**src/rtl/uart_fifo_tx.sv**
```systemverilog
// UART-style frame transmitter that drains the read port of an MFifo, one word per frame.
// state  | meaning
// IDLE   | waiting for a word; r_en = !empty
// FETCH  | r_data valid, load shift register, clear parity
// START  | start bit, tx low
// DATA   | P_WIDTH data bits, LSB first
// PARITY | optional parity bit
// STOP   | P_STOP_BITS stop bits, tx high
module uart_fifo_tx #(
    parameter int P_WIDTH        = 8,
    parameter int P_CLKS_PER_BIT = 16,
    parameter int P_PARITY       = 0,
    parameter int P_STOP_BITS    = 1
) (
    input  logic               r_clk,
    input  logic               rst,
    input  logic               empty,
    input  logic [P_WIDTH-1:0] r_data,
    output logic               r_en,
    output logic               tx,
    output logic               busy,
    output logic               done
);
    localparam int CW = $clog2(P_CLKS_PER_BIT);
    localparam int IW = $clog2(P_WIDTH + 1);
    localparam logic [CW-1:0] CNT_LAST  = CW'(P_CLKS_PER_BIT - 1);
    localparam logic [IW-1:0] IDX_LAST  = IW'(P_WIDTH - 1);
    localparam logic [IW-1:0] STOP_LAST = IW'(P_STOP_BITS - 1);

    typedef enum logic [2:0] {
        S_IDLE,
        S_FETCH,
        S_START,
        S_DATA,
        S_PARITY,
        S_STOP
    } state_t;

    state_t             state_q, state_d;
    logic [CW-1:0]      count_q, count_d;
    logic [IW-1:0]      idx_q, idx_d;
    logic [P_WIDTH-1:0] shift_q, shift_d;
    logic               par_q, par_d;
    logic               tx_d;
    logic               bit_end;

    assign bit_end = (count_q == CNT_LAST);

    always_ff @(posedge r_clk or posedge rst) begin
        if (rst) begin
            state_q <= S_IDLE;
            count_q <= '0;
            idx_q   <= '0;
            shift_q <= '0;
            par_q   <= 1'b0;
            tx      <= 1'b1;
            busy    <= 1'b0;
            done    <= 1'b0;
        end else begin
            state_q <= state_d;
            count_q <= count_d;
            idx_q   <= idx_d;
            shift_q <= shift_d;
            par_q   <= par_d;
            tx      <= tx_d;
            busy    <= (state_d != S_IDLE);
            done    <= (state_q == S_STOP) && (state_d == S_IDLE);
        end
    end

    // idx counts data bits in DATA and is reused to count stop bits in STOP
    always_comb begin
        state_d = state_q;
        shift_d = shift_q;
        par_d   = par_q;
        idx_d   = idx_q;
        case (state_q)
            S_IDLE: begin
                if (!empty) state_d = S_FETCH;
            end
            S_FETCH: begin
                shift_d = r_data;
                par_d   = 1'b0;
                idx_d   = '0;
                state_d = S_START;
            end
            S_START: begin
                if (bit_end) state_d = S_DATA;
            end
            S_DATA: begin
                if (bit_end) begin
                    shift_d = shift_q >> 1;
                    par_d   = par_q ^ shift_q[0];
                    idx_d   = idx_q + IW'(1);
                    if (idx_q == IDX_LAST) begin
                        idx_d   = '0;
                        state_d = (P_PARITY != 0) ? S_PARITY : S_STOP;
                    end
                end
            end
            S_PARITY: begin
                if (bit_end) state_d = S_STOP;
            end
            S_STOP: begin
                if (bit_end) begin
                    if (idx_q == STOP_LAST) state_d = S_IDLE;
                    else                    idx_d   = idx_q + IW'(1);
                end
            end
            default: state_d = S_IDLE;
        endcase

        if (state_q == S_IDLE || state_q == S_FETCH || state_d != state_q || bit_end)
            count_d = '0;
        else
            count_d = count_q + CW'(1);
    end

    // tx is driven from the next-state view so the registered line lines up with state entry
    always_comb begin
        r_en = (state_q == S_IDLE) && !empty;
        tx_d = 1'b1;
        case (state_d)
            S_START:  tx_d = 1'b0;
            S_DATA:   tx_d = shift_d[0];
            S_PARITY: tx_d = par_d ^ (P_PARITY == 2);
            default:  tx_d = 1'b1;
        endcase
    end
endmodule

```
**config.mk**
```make
export PLATFORM = ihp-sg13g2
export DESIGN_NAME = uart_fifo_tx
export DESIGN_NICKNAME = d
export VERILOG_FILES = /design/src/rtl/uart_fifo_tx.sv
export SDC_FILE = /design/constraint.sdc
export NUM_CORES = 1
export LEC_CHECK = 0
export BUFFER_PORTS_ARGS = -buffer_cell sg13g2_buf_2
export CORE_AREA = 25 25 88 91
export CTS_BUF_LIST = sg13g2_buf_8
export CTS_CLUSTER_DIAMETER = 30
export CTS_CLUSTER_SIZE = 4
export DETAILED_ROUTE_END_ITERATION = 8
export DIE_AREA = 0 0 113 116
export PLACE_DENSITY = 0.79
export SLEW_MARGIN = 15
export SYNTH_ARGS = -nofsm -noshare
export SYNTH_HDL_FRONTEND = slang
export SYNTH_SLANG_ARGS = --single-unit
```
**constraint.sdc**
```tcl
create_clock -name r_clk -period 1.2 [get_ports r_clk]
set_clock_uncertainty 0.15 [all_clocks]
set_input_delay 0.12 -clock r_clk [delete_from_list [all_inputs] [get_ports r_clk]]
set_output_delay 0.12 -clock r_clk [all_outputs]
set_load 0.005 [all_outputs]
```
==> results of run 1 <==
## worst min-delay path, cell delays in order
cell and delay, ps:
buf_2 60, a22oi_1 70, inv_1 40
## worst max path at each step
stage                                    start              endpoint  slack, ps  cells past startpoint
after floorplan           count_q[0]$_DFF_PP0_          tx$_DFF_PP1_        100                      6
after CTS                 count_q[3]$_DFF_PP0_          tx$_DFF_PP1_          8                      6
final                     count_q[3]$_DFF_PP0_  idx_q[1]$_DFFE_PP0P_         20                      6
after detailed placement  count_q[3]$_DFF_PP0_          tx$_DFF_PP1_        -30                      6
after global routing      count_q[1]$_DFF_PP0_          tx$_DFF_PP1_        -70                      6
after global placement    count_q[3]$_DFF_PP0_          tx$_DFF_PP1_         50                      5
## metal layers
layer   vias to the layer above  GRT usage
Metal1                      584          -
Metal2                      504      0.118
Metal3                       56     0.0663
Metal4                        0   0.000703
Metal5                        -          0
## logic make-up (layout without fill, tap and decap cells)
family / after synthesis / count (layout) / share of synthesized area
simple gates: 54 / 54 / 0.223
compound gates: 38 / 38 / 0.173
flops: 23 / 23 / 0.510
buf+inv: 15 / 60 / 0.0657
xor+xnor: 3 / 3 / 0.0197
mux: 1 / 1 / 0.00822
## area by class of cell
| type | instances | area, um^2 |
|---|---|---|
| Inverter | 8 | 43.5 |
| Clock inverter | 1 | 5.44 |
| Timing Repair Buffer | 46 | 388 |
| Sequential cell | 23 | 1140 |
| Multi-Input combinational cell | 96 | 951 |
| Clock buffer | 5 | 118 |
| Fill cell | 202 | 1370 |
## placed cells by master, fill, tap and decap left out, types with 3 or more instances in the layout
cell type and n:
a221oi_1 3, buf_1 27, nand3_1 6, inv_1 9, nand2_1 13, o21ai_1 17
nand4_1 3, buf_2 17, nor2_1 10, nand2b_1 5, buf_8 6, dfrbpq_2 5
dfrbpq_1 18, a21oi_1 7, a22oi_1 10
## power breakdown
| part | total [uW] | internal, uW | switching (uW) |
|---|---|---|---|
| Clock | 498 | 310 | 188 |
| Sequential | 1520 | 1400 | 116 |
| Combinational | 563 | 267 | 296 |
| Total | 2580 | 1980 | 600 |
## timing repair
item                                    CTS  global route
resized for setup                         1            12
setup buffers                             1             5
endpoints found under the setup margin    2             9
pin swaps                                 2             7
hold buffers                              0             0
## registers in the layout, indices dropped and copies added, names as in the netlist
name / cells
tx: 1
state_q: 3
count_q: 4
par_q: 1
idx_q: 4
shift_q: 8
busy: 1
done: 1
## metrics by stage
stage | util | setup WS [ps] | std cells
4_1_cts | 0.638 | 7.72 | 174
5_1_grt | 0.659 | -66.0 | 179
2_1_floorplan | - | 99.6 | 134
3_3_place_gp | 0.605 | 53.3 | 167
3_5_place_dp | 0.605 | -25.9 | 167
6_report | 0.659 | 20.4 | 179
==> results.py, run 1 <==
metrics = {
    "drt": {
        "drc": 0,
        "metal4_length_um": 306,
        "vias": 1144,
        "ant_nets": 0,
        "dr.pass1.iters": 4,
        "wl_metal2_um": 2200,
        "drt_iter0_drc": 127,
        "drt-total-wl_um": 4170,
        "wl_metal3_um": 1670,
        "viasPerCell": 6.39,
        "wl_per_cell_um": 23.3,
        "topRoutingLayerUsed": "Metal4",
    },
    "grt": {
        "grt_pass1_vias": 1119,
        "overflow": 0,
        "grt_pass1_wl_um": 6570,
        "grt_util_all_layers": 0.0451,
        "antenna_found_initial": 0,
        "grt_max_degree": 9,
    },
    "sta": {
        "tightestPinTransition_ps": 254,
        "period_share": 0.983,
        "setup_viol": 0,
        "drv_fanout": 0,
        "hold_violations": 0,
        "report.final.slew_viol_count": 0,
        "fmax_mhz": 848,
        "final.setup.tns_ps": 0,
        "whs_ps": 26.3,
        "fin_crit_ps": 1180,
        "rsz0062_at_grt": "yes",
        "slew_headroom": 0.899,
    },
    "floorplan": {
        "core.rowCount": 17,
        "die_w_um": 113,
        "io_pins": 15,
        "core_mm2": 0.00401,
        "start_util": 0.551,
        "die-area_mm2": 0.0131,
        "chipHeight_um": 116,
        "taps": 0,
    },
    "synth": {
        "synthTopCellsByCount": "23 x dfrbpq_1, 17 x o21ai_1, 13 x nand2_1",
        "ys_seq_elements": 23,
        "synth_top_area_cell": "dfrbpq_1",
        "synth_ff_type": "dfrbpq_1",
        "synth-seq-area-share": 0.510,
        "yosysMostFrequentCell": "dfrbpq_1",
        "synth.area.top_cells": "dfrbpq_1 51%, o21ai_1 7.0%, a22oi_1 4.9%",
        "synth.avg_cell_area_um2": 16.5,
        "synth_cell_type_count": 29,
        "synth_cells": 134,
        "syn_nets": 145,
        "yosys.area.top_type_share": 0.510,
        "yosys_warnings": 1,
        "synthesis.area_mm2": 0.00221,
    },
    "clocking": {
        "h-tree-depth": 2,
        "clkTransAtPathRegs_ps": 30,
        "cts_sinks": 23,
        "cts_tree": "done",
        "clk_latency_ps": 140,
        "cts_root_buffer": "buf_8",
        "cts_made_buffers": 5,
        "cts_buffer_depth": 2,
    },
    "setup_path": {
        "path_delay_family": "simple AND/OR/NAND/NOR gates",
        "slowest_delay_ps": 250,
        "crit_chain": "and4_2, buf_1, o21ai_1, nand2b_2, o21ai_1, nand2_1",
        "criticalPathCategory": "reg -> reg",
        "required_ps": 1070,
        "crit_fanout": 8,
        "endpoint_kind": "register",
        "cpMostUsedCell": "o21ai_1",
        "reg2reg_setup_slack_ps": 20,
        "r2r_cells": 6,
        "start_kind": "register",
        "r2r_end": "idx_q[1]$_DFFE_PP0P_",
        "slowest_stage": "and4_2",
        "rr_startpoint": "count_q[3]$_DFF_PP0_",
        "critical_path_buf_inv_count": 1,
        "worstPathArrival_ps": 1050,
    },
    "worst_hold_path": {
        "hp-class": "in -> reg",
        "whs_endpoint": "shift_q[7]$_DFFE_PP0P_",
        "hold_path_depth": 3,
        "hp-start": "r_data[7]",
    },
    "layout": {
        "area_growth_pct": 19.6,
        "n_antenna_cell": 0,
        "nNetsFinal": 191,
        "drive_gt1_frac": 0.196,
        "fin_area_mm2": 0.00264,
    },
    "power_and_ir_drop": {
        "ir_drop_mv": 6.66,
        "p_total_uw": 2580,
        "powerDensity_mw_per_mm2": 976,
        "power.leakage_uw": 0.103,
    },
    "placement": {
        "port_buffers": 14,
        "place.gp.congestion": 0.486,
        "dpl_cell_area_mm2": 0.00243,
        "hpwl_um": 3110,
    },
    "flow_run": {
        "max-cap-violations": 0,
    },
    "outcome": {
        "status": "finished clean",
    },
}
Power figures use the tool's default switching activity.
==> run 2: changes to the inputs <==
--- a/config.mk
+++ b/config.mk
@@ -12,7 +12,7 @@
 export CTS_CLUSTER_SIZE = 4
 export DETAILED_ROUTE_END_ITERATION = 8
 export DIE_AREA = 0 0 113 116
-export PLACE_DENSITY = 0.79
+export PLACE_DENSITY = 0.76
 export SLEW_MARGIN = 15
 export SYNTH_ARGS = -nofsm -noshare
 export SYNTH_HDL_FRONTEND = slang
==> run 2 against run 1 <==
Core utilization decreased by 0.41 points. Flip-flop and latch count unchanged. Global-route usage is 0.19 points lower. Combinational power up 2%. Largest power group unchanged. Via count rose by 0.87%. Hold slack got worse by 18 ps. Power rose by 0.16%. Clock power fell by 2%.
==> results.py, run 2 (synthesized netlist as in run 1, its figures left out) <==
metrics = {
    "outcome": {
        "status": "finished clean",
    },
    "sta": {
        "report.final.slew_viol_count": 0,
        "fmax_mhz": 867,
        "hold_violations": 0,
        "rsz0062_at_grt": "yes",
        "fin_crit_ps": 1150,
        "period_share": 0.961,
        "final.setup.tns_ps": 0,
        "tightestPinTransition_ps": 240,
        "drv_fanout": 0,
        "setup_viol": 0,
        "slew_headroom": 0.904,
    },
    "setup_path": {
        "slowest_stage": "nor4_2",
        "criticalPathCategory": "reg -> reg",
        "cpMostUsedCell": "a221oi_1",
        "critical_path_buf_inv_count": 0,
        "slowest_delay_ps": 230,
        "crit_chain": "nor4_2, nand3_1, nand2b_1, a221oi_1, a221oi_1",
        "endpoint_kind": "register",
        "path_delay_family": "simple AND/OR/NAND/NOR gates",
        "worstPathArrival_ps": 1000,
        "required_ps": 1050,
        "crit_fanout": 5,
        "start_kind": "register",
    },
    "layout": {
        "nNetsFinal": 189,
        "fillers": 200,
        "final_util": 0.655,
        "largest-register": "shift_q",
        "final_common_cell": "buf_1",
        "layout_common_cells": "24 x buf_1, 19 x buf_2, 18 x dfrbpq_1",
        "area_growth_pct": 18.9,
        "top_regs": "shift_q x8, count_q x4, idx_q x4",
        "n_antenna_cell": 0,
        "drive_gt1_frac": 0.209,
        "largest_register_ffs": 8,
    },
    "grt": {
        "grt_util_all_layers": 0.0432,
        "grt_pass1_wl_um": 6330,
        "antenna_found_initial": 0,
        "grt_pass1_vias": 1066,
        "overflow": 0,
        "grt_max_degree": 9,
    },
    "power_and_ir_drop": {
        "p_total_uw": 2580,
        "p_comb_frac": 0.223,
        "switchingPower_uw": 596,
        "p_sw_frac": 0.231,
        "p_int_uw": 1990,
        "powerDensity_mw_per_mm2": 983,
        "clockPowerShare": 0.188,
        "power.leakage_uw": 0.103,
        "ir_drop_mv": 10.7,
        "p_seq_frac": 0.589,
    },
    "floorplan": {
        "die_w_um": 113,
        "core.rowCount": 17,
        "chipHeight_um": 116,
        "core_mm2": 0.00401,
        "taps": 0,
        "start_util": 0.551,
        "die-area_mm2": 0.0131,
        "io_pins": 15,
    },
    "drt": {
        "drt-total-wl_um": 4030,
        "drc": 0,
        "wl_per_cell_um": 22.8,
        "viasPerCell": 6.52,
        "drt_iter0_drc": 108,
        "dr.pass1.iters": 4,
        "metal4_length_um": 327,
        "vias": 1154,
        "wl_metal3_um": 1700,
        "ant_nets": 0,
        "wl_metal2_um": 2010,
    },
    "placement": {
        "port_buffers": 14,
        "place.gp.congestion": 0.490,
        "hpwl_um": 2930,
    },
    "clocking": {
        "hold_buffers": 0,
        "cts_buffer_depth": 2,
        "h-tree-depth": 2,
        "cts_root_buffer": "buf_8",
        "clk_latency_ps": 140,
        "clkTransAtPathRegs_ps": 30,
        "cts_sinks": 23,
        "cts_made_buffers": 5,
        "cts_tree": "done",
    },
    "flow_run": {
        "max-cap-violations": 0,
    },
    "worst_hold_path": {
        "hp-class": "in -> reg",
    },
}
run 2: changes by cell type in the layout (fill, tap and decap cells not counted):
| cell | previous run | this run |
|---|---|---|
| buf_8 | 6 | 5 |
| nor4_2 | 1 | 2 |
| a21oi_2 | 0 | 1 |
| a21oi_1 | 7 | 6 |
| buf_1 | 27 | 24 |
| nand2b_1 | 5 | 6 |
| nand2b_2 | 2 | 1 |
| buf_2 | 17 | 19 |
| nor4_1 | 2 | 1 |
run 2: what timing repair did:
| action | CTS | global route |
|---|---|---|
| gates resized for setup | 0 | 13 |
| endpoints found under the setup margin | 0 | 11 |
| setup buffers | 0 | 8 |
run 2: final timing paths:
path                       depth (start not counted)                endpoint  slack (ps)                    from
setup reg to reg                                   5            tx$_DFF_PP1_          50    idx_q[1]$_DFFE_PP0P_
hold / removal                                     3  shift_q[7]$_DFFE_PP0P_           8               r_data[7]
setup / recovery                                   5            tx$_DFF_PP1_          50    idx_q[1]$_DFFE_PP0P_
hold reg to reg                                    2  shift_q[1]$_DFFE_PP0P_         140  shift_q[1]$_DFFE_PP0P_
max in group asynchronous                          3          busy$_DFF_PP0_         450                     rst
min in group asynchronous                          2    count_q[1]$_DFF_PP0_         160                     rst
run 2: through the flow:
stage | std cells | setup slack, ps | hold WS [ps] | area, um^2
finish | 177 | 46.6 | 8.16 | 2630
global route | 177 | -42.8 | 23.3 | 2630
CTS | 169 | 12.5 | 5.14 | 2520
detailed placement | 163 | 23.9 | 133 | 2400
global placement | 163 | 57.6 | 124 | 2400
floorplan | 134 | 99.6 | 80.8 | 2210
run 2: cell type report:
type	count	area (um^2)	share of cell area
timing repair buffer	44	361	0.138
clock inverter	1	5.44	0.00207
inverter	8	43.5	0.0166
multi-input combinational	96	962	0.366
sequential	23	1140	0.433
clock buffer	5	118	0.0449
run 2: power by group through the flow:
stage	logic, uW	registers (uW)	clock network [uW]
2_1_floorplan	391	1500	0
3_3_place_gp	502	1500	0
3_5_place_dp	516	1510	0
4_1_cts	522	1510	493
5_1_grt	645	1540	524
6_report	575	1520	486
run 2: tightest hold or removal path: cells and delay by family:
family / cells / cell delay, ps
buf+inv: 2 / 90
compound gates: 1 / 60
run 2: layer usage:
layer / track usage / share of wire / vias to the layer above
Metal1: - / - / 581
Metal2: 0.111 / 0.50 / 510
Metal3: 0.0658 / 0.42 / 63
Metal4: 0 / 0.081 / 0
Metal5: 0 / 0 / -
==> run 3: changes to the inputs <==
==> constraint.sdc (replaced) <==
create_clock -name r_clk -period 1.2 [get_ports r_clk]
set_clock_uncertainty 0.15 [all_clocks]
set_input_delay 0.12 -clock r_clk [delete_from_list [all_inputs] [get_ports r_clk]]
set_output_delay 0.12 -clock r_clk [all_outputs]
set_load 0.1 [all_outputs]
==> run 3 against run 2 <==
Count of clock-buffer cells in the layout did not move. Largest cell class unchanged. Setup slack got worse by 94 ps. Core utilization rose by 3.9 points. Highest routed layer unchanged. Clock power rose by 7.0%. Die area did not move. The flow now finishes with violations (negative setup slack). Hold slack improved by 28 ps. Critical path type unchanged.
==> results.py, run 3 (synthesized netlist as in run 1, its figures left out) <==
metrics = {
    "drt": {
        "wl_per_cell_um": 23.8,
        "dr.pass1.iters": 4,
        "vias": 1129,
        "drc": 0,
        "viasPerCell": 6.07,
        "drt_iter0_drc": 108,
        "ant_nets": 0,
        "drt-total-wl_um": 4430,
    },
    "setup_path": {
        "crit_fanout": 4,
        "start_kind": "register",
        "crit_chain": "nand4_1, buf_4, buf_8, a21oi_2, a21oi_2, a221oi_1, a221oi_1",
        "rr_startpoint": "count_q[0]$_DFF_PP0_",
        "worstPathArrival_ps": 1100,
        "criticalPathCategory": "reg -> reg",
        "critical_path_buf_inv_count": 2,
        "r2r_cells": 7,
        "path_delay_family": "compound AO/OA/AOI/OAI gates",
        "slowest_delay_ps": 190,
        "slowest_stage": "dfrbpq_2",
        "required_ps": 1050,
        "reg2reg_setup_slack_ps": -50,
        "endpoint_kind": "register",
        "r2r_end": "tx$_DFF_PP1_",
    },
    "placement": {
        "hpwl_um": 3090,
        "port_buffers": 14,
        "place.gp.congestion": 0.486,
    },
    "grt": {
        "grt_pass1_wl_um": 7030,
        "grt_util_all_layers": 0.0485,
        "grt_pass1_vias": 1141,
        "antenna_found_initial": 0,
        "grt_max_degree": 9,
        "overflow": 0,
    },
    "layout": {
        "fillers": 188,
        "area_growth_pct": 26.0,
        "final_common_cell": "buf_1",
        "largest-register": "shift_q",
        "n_antenna_cell": 0,
        "nNetsFinal": 196,
        "layout_common_cells": "29 x buf_1, 17 x o21ai_1, 17 x dfrbpq_1",
        "largest_register_ffs": 8,
        "drive_gt1_frac": 0.247,
        "final_util": 0.694,
        "top_regs": "shift_q x8, count_q x4, idx_q x4",
    },
    "floorplan": {
        "chipHeight_um": 116,
        "die_w_um": 113,
        "core.rowCount": 17,
        "taps": 0,
        "core_mm2": 0.00401,
        "start_util": 0.551,
        "die-area_mm2": 0.0131,
        "io_pins": 15,
    },
    "outcome": {
        "status": "finished, violations left",
        "violations": "negative setup slack",
    },
    "clocking": {
        "clkTransAtPathRegs_ps": 30,
        "clk_latency_ps": 150,
        "cts_made_buffers": 5,
        "h-tree-depth": 2,
        "cts_root_buffer": "buf_8",
        "cts_tree": "done",
        "cts_buffer_depth": 2,
        "cts_sinks": 23,
    },
    "worst_hold_path": {
        "hp-class": "in -> reg",
        "whs_endpoint": "shift_q[6]$_DFFE_PP0P_",
        "hold_path_depth": 3,
        "hp-start": "r_data[6]",
    },
    "sta": {
        "worst_slack_ps": -47.2,
        "slew_headroom": 0.900,
        "tightestPinTransition_ps": 251,
        "rsz0062_at_grt": "yes",
        "period_share": 1.04,
        "final.setup.tns_ps": -118,
        "whs_ps": 36.6,
        "hold_violations": 0,
        "fin_crit_ps": 1250,
        "setup_viol": 4,
        "report.final.slew_viol_count": 0,
        "drv_fanout": 0,
        "fmax_mhz": 802,
    },
    "flow_run": {
        "max-cap-violations": 0,
    },
    "power_and_ir_drop": {
        "power.leakage_uw": 0.0968,
        "powerDensity_mw_per_mm2": 984,
        "ir_drop_mv": 4.90,
    },
}
run 3: report_power, final:
part	internal, uW	switching (uW)
registers	1400	131
logic	310	374
clock network	315	205
run 3: cell type report:
type	count	area (um^2)	share of cell area
clock inverter	3	16.3	0.00587
timing repair buffer	51	472	0.169
clock buffer	5	118	0.0424
sequential	23	1140	0.409
inverter	8	43.5	0.0156
multi-input combinational	96	996	0.358
run 3: worst min-delay path, stage by stage:
cell	delay, ps
buf_2	50
a22oi_1	50
o21ai_1	40
run 3: worst max-delay path by stage:
stage	startpoint	to	slack (ps)	depth (start not counted)
2_1_floorplan	state_q[0]$_DFF_PP0_	r_en	-20	2
3_3_place_gp	count_q[1]$_DFF_PP0_	tx$_DFF_PP1_	30	6
3_5_place_dp	count_q[1]$_DFF_PP0_	tx$_DFF_PP1_	-70	6
4_1_cts	count_q[3]$_DFF_PP0_	tx$_DFF_PP1_	-20	7
5_1_grt	count_q[0]$_DFF_PP0_	busy$_DFF_PP0_	-90	7
6_report	count_q[0]$_DFF_PP0_	tx$_DFF_PP1_	-50	7
run 3: repair_timing:
action | 4_1_cts | 5_1_grt
hold endpoints to repair | 1 | 0
pin swaps | 3 | 10
hold buffers | 1 | 0
resized for setup | 9 | 15
setup buffers | 6 | 6
setup endpoints to repair | 6 | 18
run 3: layer usage:
layer,track usage,routed length (um),vias up,part of all wire
Metal1,-,-,598,-
Metal2,0.122,2380,505,0.54
Metal3,0.0767,1880,26,0.43
Metal4,0,167,0,0.038
Metal5,0,0,-,0
run 3: metrics by stage:
| stage | total power [uW] | setup slack [ps] | std cells | cell area, um^2 |
|---|---|---|---|---|
| 6_report | 2740 | -47.2 | 186 | 2780 |
| 5_1_grt | 2870 | -91.0 | 186 | 2780 |
| 4_1_cts | 2690 | -23.7 | 180 | 2680 |
| 3_5_place_dp | 2100 | -65.8 | 165 | 2430 |
| 3_3_place_gp | 2060 | 31.1 | 165 | 2430 |
| 2_1_floorplan | 1950 | -18.8 | 134 | 2240 |
